==> config.mk <==
export PLATFORM = asap7
export DESIGN_NAME = uart_rom_stream_loader
export DESIGN_NICKNAME = d
export VERILOG_FILES = /design/src/rtl/uart_rom_stream_loader.sv
export SDC_FILE = /design/constraint.sdc
export NUM_CORES = 1
export LEC_CHECK = 0
export BUFFER_PORTS_ARGS = -buffer_cell BUFx2_ASAP7_75t_R
export CAP_MARGIN = 20
export CORE_UTILIZATION = 55
export CORNER = TC
export CTS_BUF_LIST = BUFx8_ASAP7_75t_R
export DETAILED_ROUTE_END_ITERATION = 7
export GPL_ROUTABILITY_DRIVEN = 0
export PLACE_DENSITY = 0.79
export SKIP_LAST_GASP = 1
export SYNTH_ARGS = -nofsm -noshare
export SYNTH_HDL_FRONTEND = slang
export SYNTH_SLANG_ARGS = --single-unit
==> constraint.sdc <==
# times in ps, capacitances in fF
create_clock -name clk_i -period 570 [get_ports clk_i]
set_clock_uncertainty 10 [all_clocks]
set_input_delay 142.5 -clock clk_i [delete_from_list [all_inputs] [get_ports clk_i]]
set_output_delay 142.5 -clock clk_i [all_outputs]
set_load 0.5 [all_outputs]
==> src/rtl/uart_rom_stream_loader.sv <==
`default_nettype none
// ----------------------------------------------------------------------------
// uart_rom_stream_loader: assembles a big-endian UART byte stream (16-bit word
// count, then 16-bit instructions) and feeds it through the soc rom_loader port.
// Revision: 1.0
// ----------------------------------------------------------------------------
module uart_rom_stream_loader #(
  parameter int DATA_WIDTH     = 16,
  parameter int RESET_CYCLES   = 4,
  parameter int TIMEOUT_CYCLES = 100000
) (
  input  logic                  clk_i,
  input  logic                  rst_ni,
  input  logic                  run_i,
  input  logic                  rx_valid_i,
  input  logic [7:0]            rx_data_i,
  output logic                  rx_ready_o,
  output logic                  rom_loader_reset_o,
  output logic                  rom_loader_load_o,
  output logic [DATA_WIDTH-1:0] rom_loader_data_o,
  input  logic                  rom_loader_load_received_i,
  input  logic                  rom_loader_ack_i,
  output logic                  done_loading_o,
  output logic                  error_o,
  output logic [1:0]            error_code_o,
  output logic [15:0]           words_loaded_o
);

  localparam int IW = (TIMEOUT_CYCLES > 2) ? $clog2(TIMEOUT_CYCLES) : 1;
  localparam int RW = (RESET_CYCLES > 1) ? $clog2(RESET_CYCLES) : 1;
  localparam logic [IW-1:0] IDLE_MAX  = IW'(TIMEOUT_CYCLES - 1);
  localparam logic [RW-1:0] RESET_MAX = RW'(RESET_CYCLES - 1);

  localparam logic [1:0] ERR_TIMEOUT = 2'd1;
  localparam logic [1:0] ERR_OVERRUN = 2'd2;

  typedef enum logic [3:0] {
    S_IDLE     = 4'd0,
    S_START    = 4'd1,
    S_HDR_HI   = 4'd2,
    S_HDR_LO   = 4'd3,
    S_WORD_HI  = 4'd4,
    S_WORD_LO  = 4'd5,
    S_LOAD_REQ = 4'd6,
    S_LOAD_ACK = 4'd7,
    S_DONE     = 4'd8,
    S_ERROR    = 4'd9
  } state_e;

  state_e                state_q, state_d;
  logic                  run_q, run_prev_q;
  logic [15:0]           count_q, count_d;
  logic [7:0]            word_hi_q, word_hi_d;
  logic [DATA_WIDTH-1:0] data_q, data_d;
  logic [15:0]           words_q, words_d;
  logic                  done_q, done_d;
  logic                  err_q, err_d;
  logic [1:0]            code_q, code_d;
  logic                  ack_pend_q, ack_pend_d;
  logic [RW-1:0]         rst_cnt_q, rst_cnt_d;
  logic [IW-1:0]         idle_q, idle_d;
  logic                  run_rise;
  logic [15:0]           words_inc;

  assign run_rise  = run_q & ~run_prev_q;
  assign words_inc = words_q + 16'd1;

  assign rx_ready_o = (state_q == S_HDR_HI) || (state_q == S_HDR_LO) ||
                      (state_q == S_WORD_HI) || (state_q == S_WORD_LO);
  assign rom_loader_reset_o = (state_q == S_START);
  // A stray byte during LOAD_REQ aborts the session, so load is withdrawn in that same cycle.
  assign rom_loader_load_o  = (state_q == S_LOAD_REQ) && !rx_valid_i;
  assign rom_loader_data_o  = data_q;
  assign done_loading_o     = done_q;
  assign error_o            = err_q;
  assign error_code_o       = code_q;
  assign words_loaded_o     = words_q;

  always_comb begin
    state_d    = state_q;
    count_d    = count_q;
    word_hi_d  = word_hi_q;
    data_d     = data_q;
    words_d    = words_q;
    done_d     = done_q;
    err_d      = err_q;
    code_d     = code_q;
    ack_pend_d = ack_pend_q;
    rst_cnt_d  = '0;
    idle_d     = '0;

    case (state_q)
      S_IDLE, S_DONE, S_ERROR: begin
        if (run_rise) begin
          state_d = S_START;
          done_d  = 1'b0;
          err_d   = 1'b0;
          code_d  = 2'd0;
          words_d = 16'd0;
        end
      end
      S_START: begin
        if (rx_valid_i) begin
          state_d = S_ERROR;
          err_d   = 1'b1;
          code_d  = ERR_OVERRUN;
        end else if (rst_cnt_q == RESET_MAX) begin
          state_d = S_HDR_HI;
        end else begin
          rst_cnt_d = rst_cnt_q + 1'b1;
        end
      end
      S_HDR_HI: begin
        if (rx_valid_i) begin
          count_d[15:8] = rx_data_i;
          state_d       = S_HDR_LO;
        end
      end
      S_HDR_LO: begin
        if (rx_valid_i) begin
          count_d[7:0] = rx_data_i;
          if ({count_q[15:8], rx_data_i} == 16'd0) begin
            state_d = S_DONE;
            done_d  = 1'b1;
          end else begin
            state_d = S_WORD_HI;
          end
        end
      end
      S_WORD_HI: begin
        if (rx_valid_i) begin
          word_hi_d = rx_data_i;
          state_d   = S_WORD_LO;
        end
      end
      S_WORD_LO: begin
        if (rx_valid_i) begin
          data_d     = {word_hi_q, rx_data_i};
          ack_pend_d = 1'b0;
          state_d    = S_LOAD_REQ;
        end
      end
      S_LOAD_REQ: begin
        if (rx_valid_i) begin
          state_d = S_ERROR;
          err_d   = 1'b1;
          code_d  = ERR_OVERRUN;
        end else if (rom_loader_load_received_i) begin
          // An ack arriving alongside load_received is remembered for LOAD_ACK.
          ack_pend_d = rom_loader_ack_i;
          state_d    = S_LOAD_ACK;
        end
      end
      S_LOAD_ACK: begin
        if (rx_valid_i) begin
          state_d = S_ERROR;
          err_d   = 1'b1;
          code_d  = ERR_OVERRUN;
        end else if (rom_loader_ack_i || ack_pend_q) begin
          ack_pend_d = 1'b0;
          words_d    = words_inc;
          if (words_inc == count_q) begin
            state_d = S_DONE;
            done_d  = 1'b1;
          end else begin
            state_d = S_WORD_HI;
          end
        end
      end
      default: begin
        state_d = S_IDLE;
      end
    endcase

    // Idle timer only runs while waiting for a byte; any state change leaves it cleared.
    if (rx_ready_o && !rx_valid_i) begin
      if (idle_q == IDLE_MAX) begin
        state_d = S_ERROR;
        err_d   = 1'b1;
        code_d  = ERR_TIMEOUT;
      end else begin
        idle_d = idle_q + 1'b1;
      end
    end
  end

  always_ff @(posedge clk_i or negedge rst_ni) begin
    if (!rst_ni) begin
      state_q    <= S_IDLE;
      run_q      <= 1'b0;
      run_prev_q <= 1'b0;
      count_q    <= 16'd0;
      word_hi_q  <= 8'd0;
      data_q     <= '0;
      words_q    <= 16'd0;
      done_q     <= 1'b0;
      err_q      <= 1'b0;
      code_q     <= 2'd0;
      ack_pend_q <= 1'b0;
      rst_cnt_q  <= '0;
      idle_q     <= '0;
    end else begin
      state_q    <= state_d;
      run_q      <= run_i;
      run_prev_q <= run_q;
      count_q    <= count_d;
      word_hi_q  <= word_hi_d;
      data_q     <= data_d;
      words_q    <= words_d;
      done_q     <= done_d;
      err_q      <= err_d;
      code_q     <= code_d;
      ack_pend_q <= ack_pend_d;
      rst_cnt_q  <= rst_cnt_d;
      idle_q     <= idle_d;
    end
  end

endmodule
`default_nettype wire
==> results of run 1 <==
-- Yosys cell counts (2+ instances only) --
library cell  instances  area (um^2)
OR5x1                 6        0.700
OAI21x1              16         1.87
AND3x1               33         2.89
BUFx2                21         1.53
NAND3x1               2        0.321
OA211x2               2        0.233
BUFx6f                2        0.292
AND2x2               19         1.66
OR4x1                15         1.53
XOR2x2               14         2.25
OA21x2               31         3.16
AO21x1               53         4.64
INVx1                53         2.32
NAND2x1              43         3.76
AO22x1                4        0.525
DFFASRHQNx1          86         32.6
AND4x1                6        0.612
AOI21x1               4        0.467
XNOR2x2              12         1.92
AO32x1                4        0.467
OR3x1                20         1.75
NOR2x1               21         1.84
OR2x2                15         1.31
-- layout make-up --
class	count	area, um^2	share of cell area (%)
flip-flops and latches	86	32.6	41.0
multi-input cells	322	32.2	40.5
repair buffers	54	4.02	5.06
tie cells	86	3.76	4.73
well taps	82	2.39	3.01
inverters	53	2.32	2.92
clock buffers	9	1.57	1.98
clock inverters	7	0.598	0.752
-- state kept, by name, summed over array words and instances (netlist names), 2 cells and up --
signal	count
idle_q	17
count_q	16
rom_loader_data_o	16
words_loaded_o	16
word_hi_q	8
state_q	4
error_code_o	2
rst_cnt_q	2
-- critical path: cells and delay by family, from the launching register on --
| family | cells | cell delay, ps |
|---|---|---|
| AOI/OAI and AO/OA | 2 | 48 |
| and+or+nand+nor | 5 | 272 |
| DFF | 1 | 81 |
| xor gates and xnor gates | 1 | 32 |
-- cells in the final DEF, fill, tap and decap left out, drive strengths merged, types with 16 or more instances in the layout --
master / synthesis / layout
DFFASRHQN: 86 / 86
TIEHI: 1 / 86
BUF: 23 / 63
INV: 53 / 60
AO21: 53 / 53
NAND2: 43 / 43
AND3: 33 / 33
OA21: 31 / 31
NOR2: 21 / 21
OR3: 20 / 20
AND2: 19 / 19
OAI21: 16 / 16
-- layer usage --
metal | track usage [%] | vias up
M3 | 17.5 | 303
M7 | 0 | -
M2 | 22.2 | 2615
M5 | 1.90 | 0
M1 | - | 1794
M6 | 0 | 0
M4 | 2.87 | 37
-- logic make-up after synthesis --
group | after synthesis | share of synthesized area, %
AND/OR/NAND/NOR | 181 | 23.9
flip-flops | 86 | 47.3
buffers and inverters | 76 | 6.00
XOR/XNOR | 27 | 6.30
other | 1 | 0.0634
AO/OA/AOI/OAI | 114 | 16.5
-- where the power goes --
group	total, mW	internal, mW	switching, mW
clock	0.127	0.0596	0.0678
sequential	0.224	0.189	0.0350
combinational	0.193	0.108	0.0845
-- final timing paths --
kind                                               start                                to  slack, ps  depth (start not counted)
setup / recovery           words_loaded_o[1]$_DFFE_PN0P_              state_q[3]$_DFF_PN0_        107                          8
hold / removal                           run_q$_DFF_PN0_              run_prev_q$_DFF_PN0_         45                          1
setup reg to reg           words_loaded_o[1]$_DFFE_PN0P_              state_q[3]$_DFF_PN0_        107                          8
hold reg to reg                          run_q$_DFF_PN0_              run_prev_q$_DFF_PN0_         45                          1
max in group asynchronous                         rst_ni  rom_loader_data_o[3]$_DFFE_PN0P_        401                          2
min in group asynchronous                         rst_ni     words_loaded_o[3]$_DFFE_PN0P_        104                          2
==> impl_metrics.env, run 1 <==
export IMPL_ys_ff_latch=86
export IMPL_die_h_um=13.2
export IMPL_yosys_warnings=1
export IMPL_grt_pass1_vias=4354
export IMPL_setup_viol=0
export IMPL_cts_clk_slew_worst_paths_ps=18
export IMPL_hold_class="flip-flop to flip-flop"
export IMPL_worst_pin_slew_ps=192
export IMPL_p_per_area_nw_per_um2=6850
export IMPL_critical_path_max_stage_delay_ps=85
export IMPL_endpoint_kind="flip-flop"
export IMPL_vias=4749
export IMPL_io_pins=53
export IMPL_synth_distinct_cells=26
export IMPL_instances_no_fill=699
export IMPL_cts_tree="built"
export IMPL_synth_cells=485
export IMPL_min_period_over_period_pct=81.3
export IMPL_setup_ws_ps=107
export IMPL_arrival_ps=489
export IMPL_drive_above_1_share_pct=26.4
export IMPL_fin_nets=626
export IMPL_ctsHoldBuffers=0
export IMPL_cts_buffers=9
export IMPL_gr_total_overflow=0
export IMPL_power_mw=0.544
export IMPL_initial_core_util_pct=56.0
export IMPL_ctsResizeCount=0
export IMPL_routed_wl_um=1260
export IMPL_grt_max_degree=87
export IMPL_wl_m3_um=617
export IMPL_place_inst=683
export IMPL_rsz0062_at_grt="no"
export IMPL_fin_area_um2=79.5
export IMPL_clkLatencyLatePin_ps=55
export IMPL_cp_data_required_time_ps=595
export IMPL_fin_setup_tns_ps=0
export IMPL_n_fill_cell=656
export IMPL_hold_ws_ps=45.4
export IMPL_dr_wl_m4_um=132
export IMPL_core_um2=123
export IMPL_worstPathMaxFanout=11
export IMPL_hpwl_um=917
export IMPL_viasPerCell=6.79
export IMPL_cp_slowest_cell="OR5x1"
export IMPL_cts_root_buf="BUFx8"
export IMPL_path_class="flip-flop to flip-flop"
export IMPL_drt_initial_drc_count=157
export IMPL_status="completed"
export IMPL_cts_setup_buffers=0
export IMPL_timing_fmax_ghz=2.16
export IMPL_syn2layout_area_growth_pct=15.2
export IMPL_dieArea_um2=174
export IMPL_syn_area_um2=69.0
export IMPL_async_reset_ff_share_pct=100
export IMPL_setup_worst_path_start_class="flip-flop"
export IMPL_clock_path_buffers=2
export IMPL_leakagePower_nw=60.1
export IMPL_diodes=0
export IMPL_final_hold_viol_count=0
export IMPL_io_buffers=52
export IMPL_dr_max_layer_used="M5"
export IMPL_drc=0
export IMPL_finalMaxSlewViolations=0
export IMPL_pre_cts_ws_ps=105
export IMPL_max_cap_violations=0
export IMPL_rows=41
export IMPL_drt_pass1_iter_count=3
export IMPL_peakVddDrop_v=0.00293
export IMPL_path_cells="OR5x1, OR4x1, OR3x1, XNOR2x2, OR5x1, OR4x1, OA211x2, OAI21x1"
export IMPL_cts_max_level=3
export IMPL_ant_nets=0
export IMPL_track_usage_pct=9.03
export IMPL_die_width_um=13.2
export IMPL_cts_sinks=86
export IMPL_ys_flop_type="DFFASRHQNx1"
export IMPL_m2Wirelength_um=488
export IMPL_grt_pass1_wl_um=2090
export IMPL_finalCriticalPeriod_ps=463
export IMPL_fin_util_pct=64.5
export IMPL_wire_per_inst_um=1.80
export IMPL_slew_limit_headroom_pct=39.9
export IMPL_seq_area_frac_synth_pct=47.3
export IMPL_placed_cell_area_um2=77.3
export IMPL_syn_avg_cell_area_um2=0.142
Note: power is estimated with default switching activity, not from simulation.
==> inputs of run 2 (changes only) <==
- clock period: 570 -> 460 ps (I/O delays scaled with it)
==> impl_metrics.env, run 2 (synthesis gave the netlist of run 1 again) <==
export IMPL_leakagePower_nw=63.1
export IMPL_final_hold_viol_count=0
export IMPL_io_buffers=52
export IMPL_wire_per_inst_um=1.79
export IMPL_routed_wl_um=1280
export IMPL_cts_sinks=86
export IMPL_track_usage_pct=9.15
export IMPL_combPwrFrac_pct=35.9
export IMPL_p_per_area_nw_per_um2=8440
export IMPL_worst_pin_slew_ps=153
export IMPL_timing_fmax_ghz=2.31
export IMPL_setup_worst_path_start_class="flip-flop"
export IMPL_path_class="flip-flop to flip-flop"
export IMPL_hold_ws_ps=42.1
export IMPL_clock_path_buffers=2
export IMPL_finalCriticalPeriod_ps=433
export IMPL_endpoint_kind="flip-flop"
export IMPL_switching_share_pct=34.0
export IMPL_drt_initial_drc_count=82
export IMPL_initial_core_util_pct=56.0
export IMPL_vias=4818
export IMPL_hpwl_um=941
export IMPL_cts_root_buf="BUFx8"
export IMPL_cts_clk_slew_worst_paths_ps=18
export IMPL_ant_nets=0
export IMPL_p_sw_mw=0.233
export IMPL_drc=0
export IMPL_p_int_mw=0.451
export IMPL_rows=41
export IMPL_regMostFlops="idle_q"
export IMPL_status="completed"
export IMPL_rsz0062_at_grt="no"
export IMPL_pwr_share_seq_pct=40.0
export IMPL_grt_max_degree=64
export IMPL_syn2layout_area_growth_pct=17.4
export IMPL_register_area_um2=32.6
export IMPL_io_pins=53
export IMPL_final_cell_mix="DFFASRHQNx1 (86), TIEHIx1 (86), INVx1 (53), AO21x1 (53), BUFx2 (52)"
export IMPL_core_um2=123
export IMPL_diodes=0
export IMPL_cts_setup_buffers=0
export IMPL_slew_limit_headroom_pct=52.2
export IMPL_p_clk_share_pct=24.1
export IMPL_grt_pass1_vias=4437
export IMPL_finalMaxSlewViolations=0
export IMPL_worstPathMaxFanout=5
export IMPL_viasPerCell=6.76
export IMPL_largest_register_ff_count=17
export IMPL_peakVddDrop_v=0.00351
export IMPL_dieArea_um2=174
export IMPL_cts_tree="built"
export IMPL_ctsResizeCount=0
export IMPL_die_h_um=13.2
export IMPL_gr_total_overflow=0
export IMPL_fin_nets=640
export IMPL_drive_above_1_share_pct=28.1
export IMPL_arrival_ps=460
export IMPL_cts_buffers=9
export IMPL_drt_pass1_iter_count=4
export IMPL_n_fill_cell=664
export IMPL_hold_class="flip-flop to flip-flop"
export IMPL_ctsHoldBuffers=0
export IMPL_fin_setup_tns_ps=0
export IMPL_cts_max_level=3
export IMPL_min_period_over_period_pct=94.0
export IMPL_cp_data_required_time_ps=488
export IMPL_multi_input_area_um2=32.2
export IMPL_max_cap_violations=0
export IMPL_clkLatencyLatePin_ps=55
export IMPL_grt_pass1_wl_um=2120
export IMPL_die_width_um=13.2
export IMPL_setup_viol=0
run 2: changes by cell type in the layout (fill, tap and decap cells not counted):
cell,previous run,this run
BUFx3,1,15
CKINVDCx5p33,0,1
INVx3,1,2
BUFx8,9,10
INVx5,0,1
INVx4,2,0
INVx6,2,1
INVx2,2,1
run 2: final cells by class:
type | instances | area share (%)
tie cells | 86 | 4.64
multi-input cells | 322 | 39.7
flip-flops and latches | 86 | 40.2
clock inverters | 6 | 0.918
repair buffers | 68 | 6.48
inverters | 53 | 2.86
clock buffers | 10 | 2.16
well taps | 82 | 2.95
run 2: through the flow:
step | cells | setup slack [ps] | util, % | total power [mW] | instance area [um^2]
5_1_grt | 713 | 15.9 | 65.8 | 0.707 | 81.0
3_3_place_gp | 697 | 40.4 | 63.8 | 0.517 | 78.5
2_1_floorplan | 570 | 30.6 | - | 0.474 | 72.7
3_5_place_dp | 697 | 32.8 | 63.8 | 0.522 | 78.5
6_report | 713 | 27.4 | 65.8 | 0.684 | 81.0
4_1_cts | 713 | 28.5 | 65.8 | 0.685 | 81.0
run 2: power groups by stage:
stage | sequential [mW] | combinational (mW) | clock (mW)
after floorplan | 0.270 | 0.205 | 0
after global placement | 0.277 | 0.240 | 0
after detailed placement | 0.278 | 0.244 | 0
after CTS | 0.274 | 0.245 | 0.166
after global routing | 0.276 | 0.257 | 0.173
final | 0.274 | 0.245 | 0.165
run 2: worst paths after layout:
path | from | to | slack, ps | cells past startpoint
worst max-delay path | idle_q[0]$_DFF_PN0_ | idle_q[16]$_DFF_PN0_ | 27 | 8
max in group asynchronous | rst_ni | error_o$_DFF_PN0_ | 266 | 2
worst min register to register | run_q$_DFF_PN0_ | run_prev_q$_DFF_PN0_ | 42 | 1
worst min-delay path | run_q$_DFF_PN0_ | run_prev_q$_DFF_PN0_ | 42 | 1
worst max register to register | idle_q[0]$_DFF_PN0_ | idle_q[16]$_DFF_PN0_ | 27 | 8
min in group asynchronous | rst_ni | words_loaded_o[2]$_DFFE_PN0P_ | 64 | 1
run 2: critical path: stages, from the launching register on:
cell	delay [ps]
DFFASRHQNx1	76
OR5x1	57
OR4x1	51
OR2x2	33
OR3x1	42
OR4x1	53
OR3x1	38
XOR2x2	35
AND2x2	19
run 2: metal layers:
layer / routed length, um / part of all wire, % / global-route usage (%) / vias up
M1: - / - / - / 1822
M2: 488 / 38 / 22.5 / 2655
M3: 625 / 49 / 17.7 / 304
M4: 140 / 11 / 2.80 / 37
M5: 24 / 1.9 / 2.09 / 0
M6: 0 / 0 / 0 / 0
M7: 0 / 0 / 0 / -
==> inputs of run 3 (changes only) <==
- CELL_PAD_IN_SITES_DETAIL_PLACEMENT: not set -> 1
- CELL_PAD_IN_SITES_GLOBAL_PLACEMENT: not set -> 1
- CORE_UTILIZATION: 55 -> 49
- PLACE_DENSITY: 0.79 -> 0.85
==> impl_metrics.env, run 3 (synthesis gave the netlist of run 1 again) <==
export IMPL_rsz0062_at_grt="no"
export IMPL_n_fill_cell=1009
export IMPL_endpoint_kind="flip-flop"
export IMPL_grt_pass1_vias=4743
export IMPL_cts_setup_buffers=0
export IMPL_largest_register_ff_count=17
export IMPL_dr_wl_m4_um=114
export IMPL_startpoint="idle_q[1]$_DFF_PN0_"
export IMPL_clock_path_buffers=2
export IMPL_drc=0
export IMPL_m2Wirelength_um=557
export IMPL_arrival_ps=457
export IMPL_final_cell_mix="DFFASRHQNx1 (86), TIEHIx1 (86), INVx1 (54)"
export IMPL_ctsHoldBuffers=0
export IMPL_drt_initial_drc_count=133
export IMPL_syn2layout_area_growth_pct=17.2
export IMPL_grt_max_degree=64
export IMPL_timing_fmax_ghz=2.33
export IMPL_core_um2=137
export IMPL_setup_worst_path_start_class="flip-flop"
export IMPL_rows=43
export IMPL_cts_buffers=9
export IMPL_clkLatencyLatePin_ps=55
export IMPL_dieArea_um2=192
export IMPL_hold_ws_ps=41.7
export IMPL_r2r_start="idle_q[1]$_DFF_PN0_"
export IMPL_final_hold_viol_count=0
export IMPL_drive_above_1_share_pct=28.0
export IMPL_finalMaxSlewViolations=0
export IMPL_hpwl_um=1090
export IMPL_cts_tree="built"
export IMPL_cts_clk_slew_worst_paths_ps=17
export IMPL_max_cap_violations=0
export IMPL_peakVddDrop_v=0.00377
export IMPL_wl_m3_um=737
export IMPL_slew_limit_headroom_pct=52.0
export IMPL_r2r_cells=8
export IMPL_min_period_over_period_pct=93.3
export IMPL_viasPerCell=6.78
export IMPL_die_width_um=13.9
export IMPL_initial_core_util_pct=50.2
export IMPL_worstPathMaxFanout=5
export IMPL_path_class="flip-flop to flip-flop"
export IMPL_cp_data_required_time_ps=487
export IMPL_cts_sinks=86
export IMPL_fin_setup_tns_ps=0
export IMPL_status="completed"
export IMPL_gr_total_overflow=0
export IMPL_leakagePower_nw=63.0
export IMPL_cts_max_level=3
export IMPL_worst_pin_slew_ps=154
export IMPL_wire_per_inst_um=2.01
export IMPL_ant_nets=0
export IMPL_fin_nets=641
export IMPL_io_buffers=52
export IMPL_drt_pass1_iter_count=4
export IMPL_finalCriticalPeriod_ps=429
export IMPL_r2r_setup_slack_ps=31
export IMPL_setup_viol=0
export IMPL_r2r_end="idle_q[16]$_DFF_PN0_"
export IMPL_routed_wl_um=1440
export IMPL_cts_root_buf="BUFx8"
export IMPL_regMostFlops="idle_q"
export IMPL_hold_class="flip-flop to flip-flop"
export IMPL_ctsResizeCount=0
export IMPL_diodes=0
export IMPL_vias=4868
export IMPL_grt_pass1_wl_um=2390
export IMPL_track_usage_pct=9.48
export IMPL_cp_endpoint="idle_q[16]$_DFF_PN0_"
export IMPL_io_pins=53
export IMPL_p_per_area_nw_per_um2=8380
export IMPL_die_h_um=13.9
## run 3: metrics by stage
step / utilization, % / area [um^2] / power [mW] / instances / setup WS, ps
2_1_floorplan: - / 72.7 / 0.474 / 570 / 30.6
3_3_place_gp: 57.4 / 78.8 / 0.522 / 702 / 39.2
3_5_place_dp: 57.4 / 78.8 / 0.528 / 702 / 34.0
4_1_cts: 58.9 / 80.8 / 0.680 / 718 / 31.1
5_1_grt: 58.9 / 80.8 / 0.701 / 718 / 21.9
6_report: 58.9 / 80.8 / 0.677 / 718 / 30.9
## run 3: critical path, cell delays in order, from the launching register on
cell         delay [ps]
DFFASRHQNx1          73
OR5x1                55
OR4x1                51
OR2x2                33
OR3x1                43
OR4x1                53
OR3x1                38
XOR2x2               36
AND2x2               19
## run 3: cell type report
cell class                 count  area [um^2]  share of cell area, %
timing repair buffer          69         5.39                   6.67
inverter                      53         2.32                   2.87
clock inverter                 7        0.496                  0.613
multi-input combinational    322         32.2                   39.8
tie                           86         3.76                   4.65
tap                           86         2.51                   3.10
clock buffer                   9         1.57                   1.95
sequential                    86         32.6                   40.3
## run 3: where the power goes
| group | total [mW] | internal (mW) | switching, mW |
|---|---|---|---|
| Clock | 0.153 | 0.0722 | 0.0808 |
| Combinational | 0.252 | 0.138 | 0.114 |
| Sequential | 0.273 | 0.235 | 0.0381 |
## run 3: metal layers
metal | track usage, % | share of wire (%)
M2 | 22.5 | 39
M3 | 19.1 | 51
M5 | 2.42 | 2.3
M7 | 0 | 0
M4 | 2.52 | 7.9
M6 | 0 | 0
## run 3: worst min-delay path by stage
stage	endpoint	cells past startpoint	from
floorplan	run_prev_q$_DFF_PN0_	1	run_q$_DFF_PN0_
global placement	run_prev_q$_DFF_PN0_	1	run_q$_DFF_PN0_
detailed placement	run_prev_q$_DFF_PN0_	1	run_q$_DFF_PN0_
CTS	run_prev_q$_DFF_PN0_	1	run_q$_DFF_PN0_
global route	run_prev_q$_DFF_PN0_	1	run_q$_DFF_PN0_
finish	run_prev_q$_DFF_PN0_	1	run_q$_DFF_PN0_
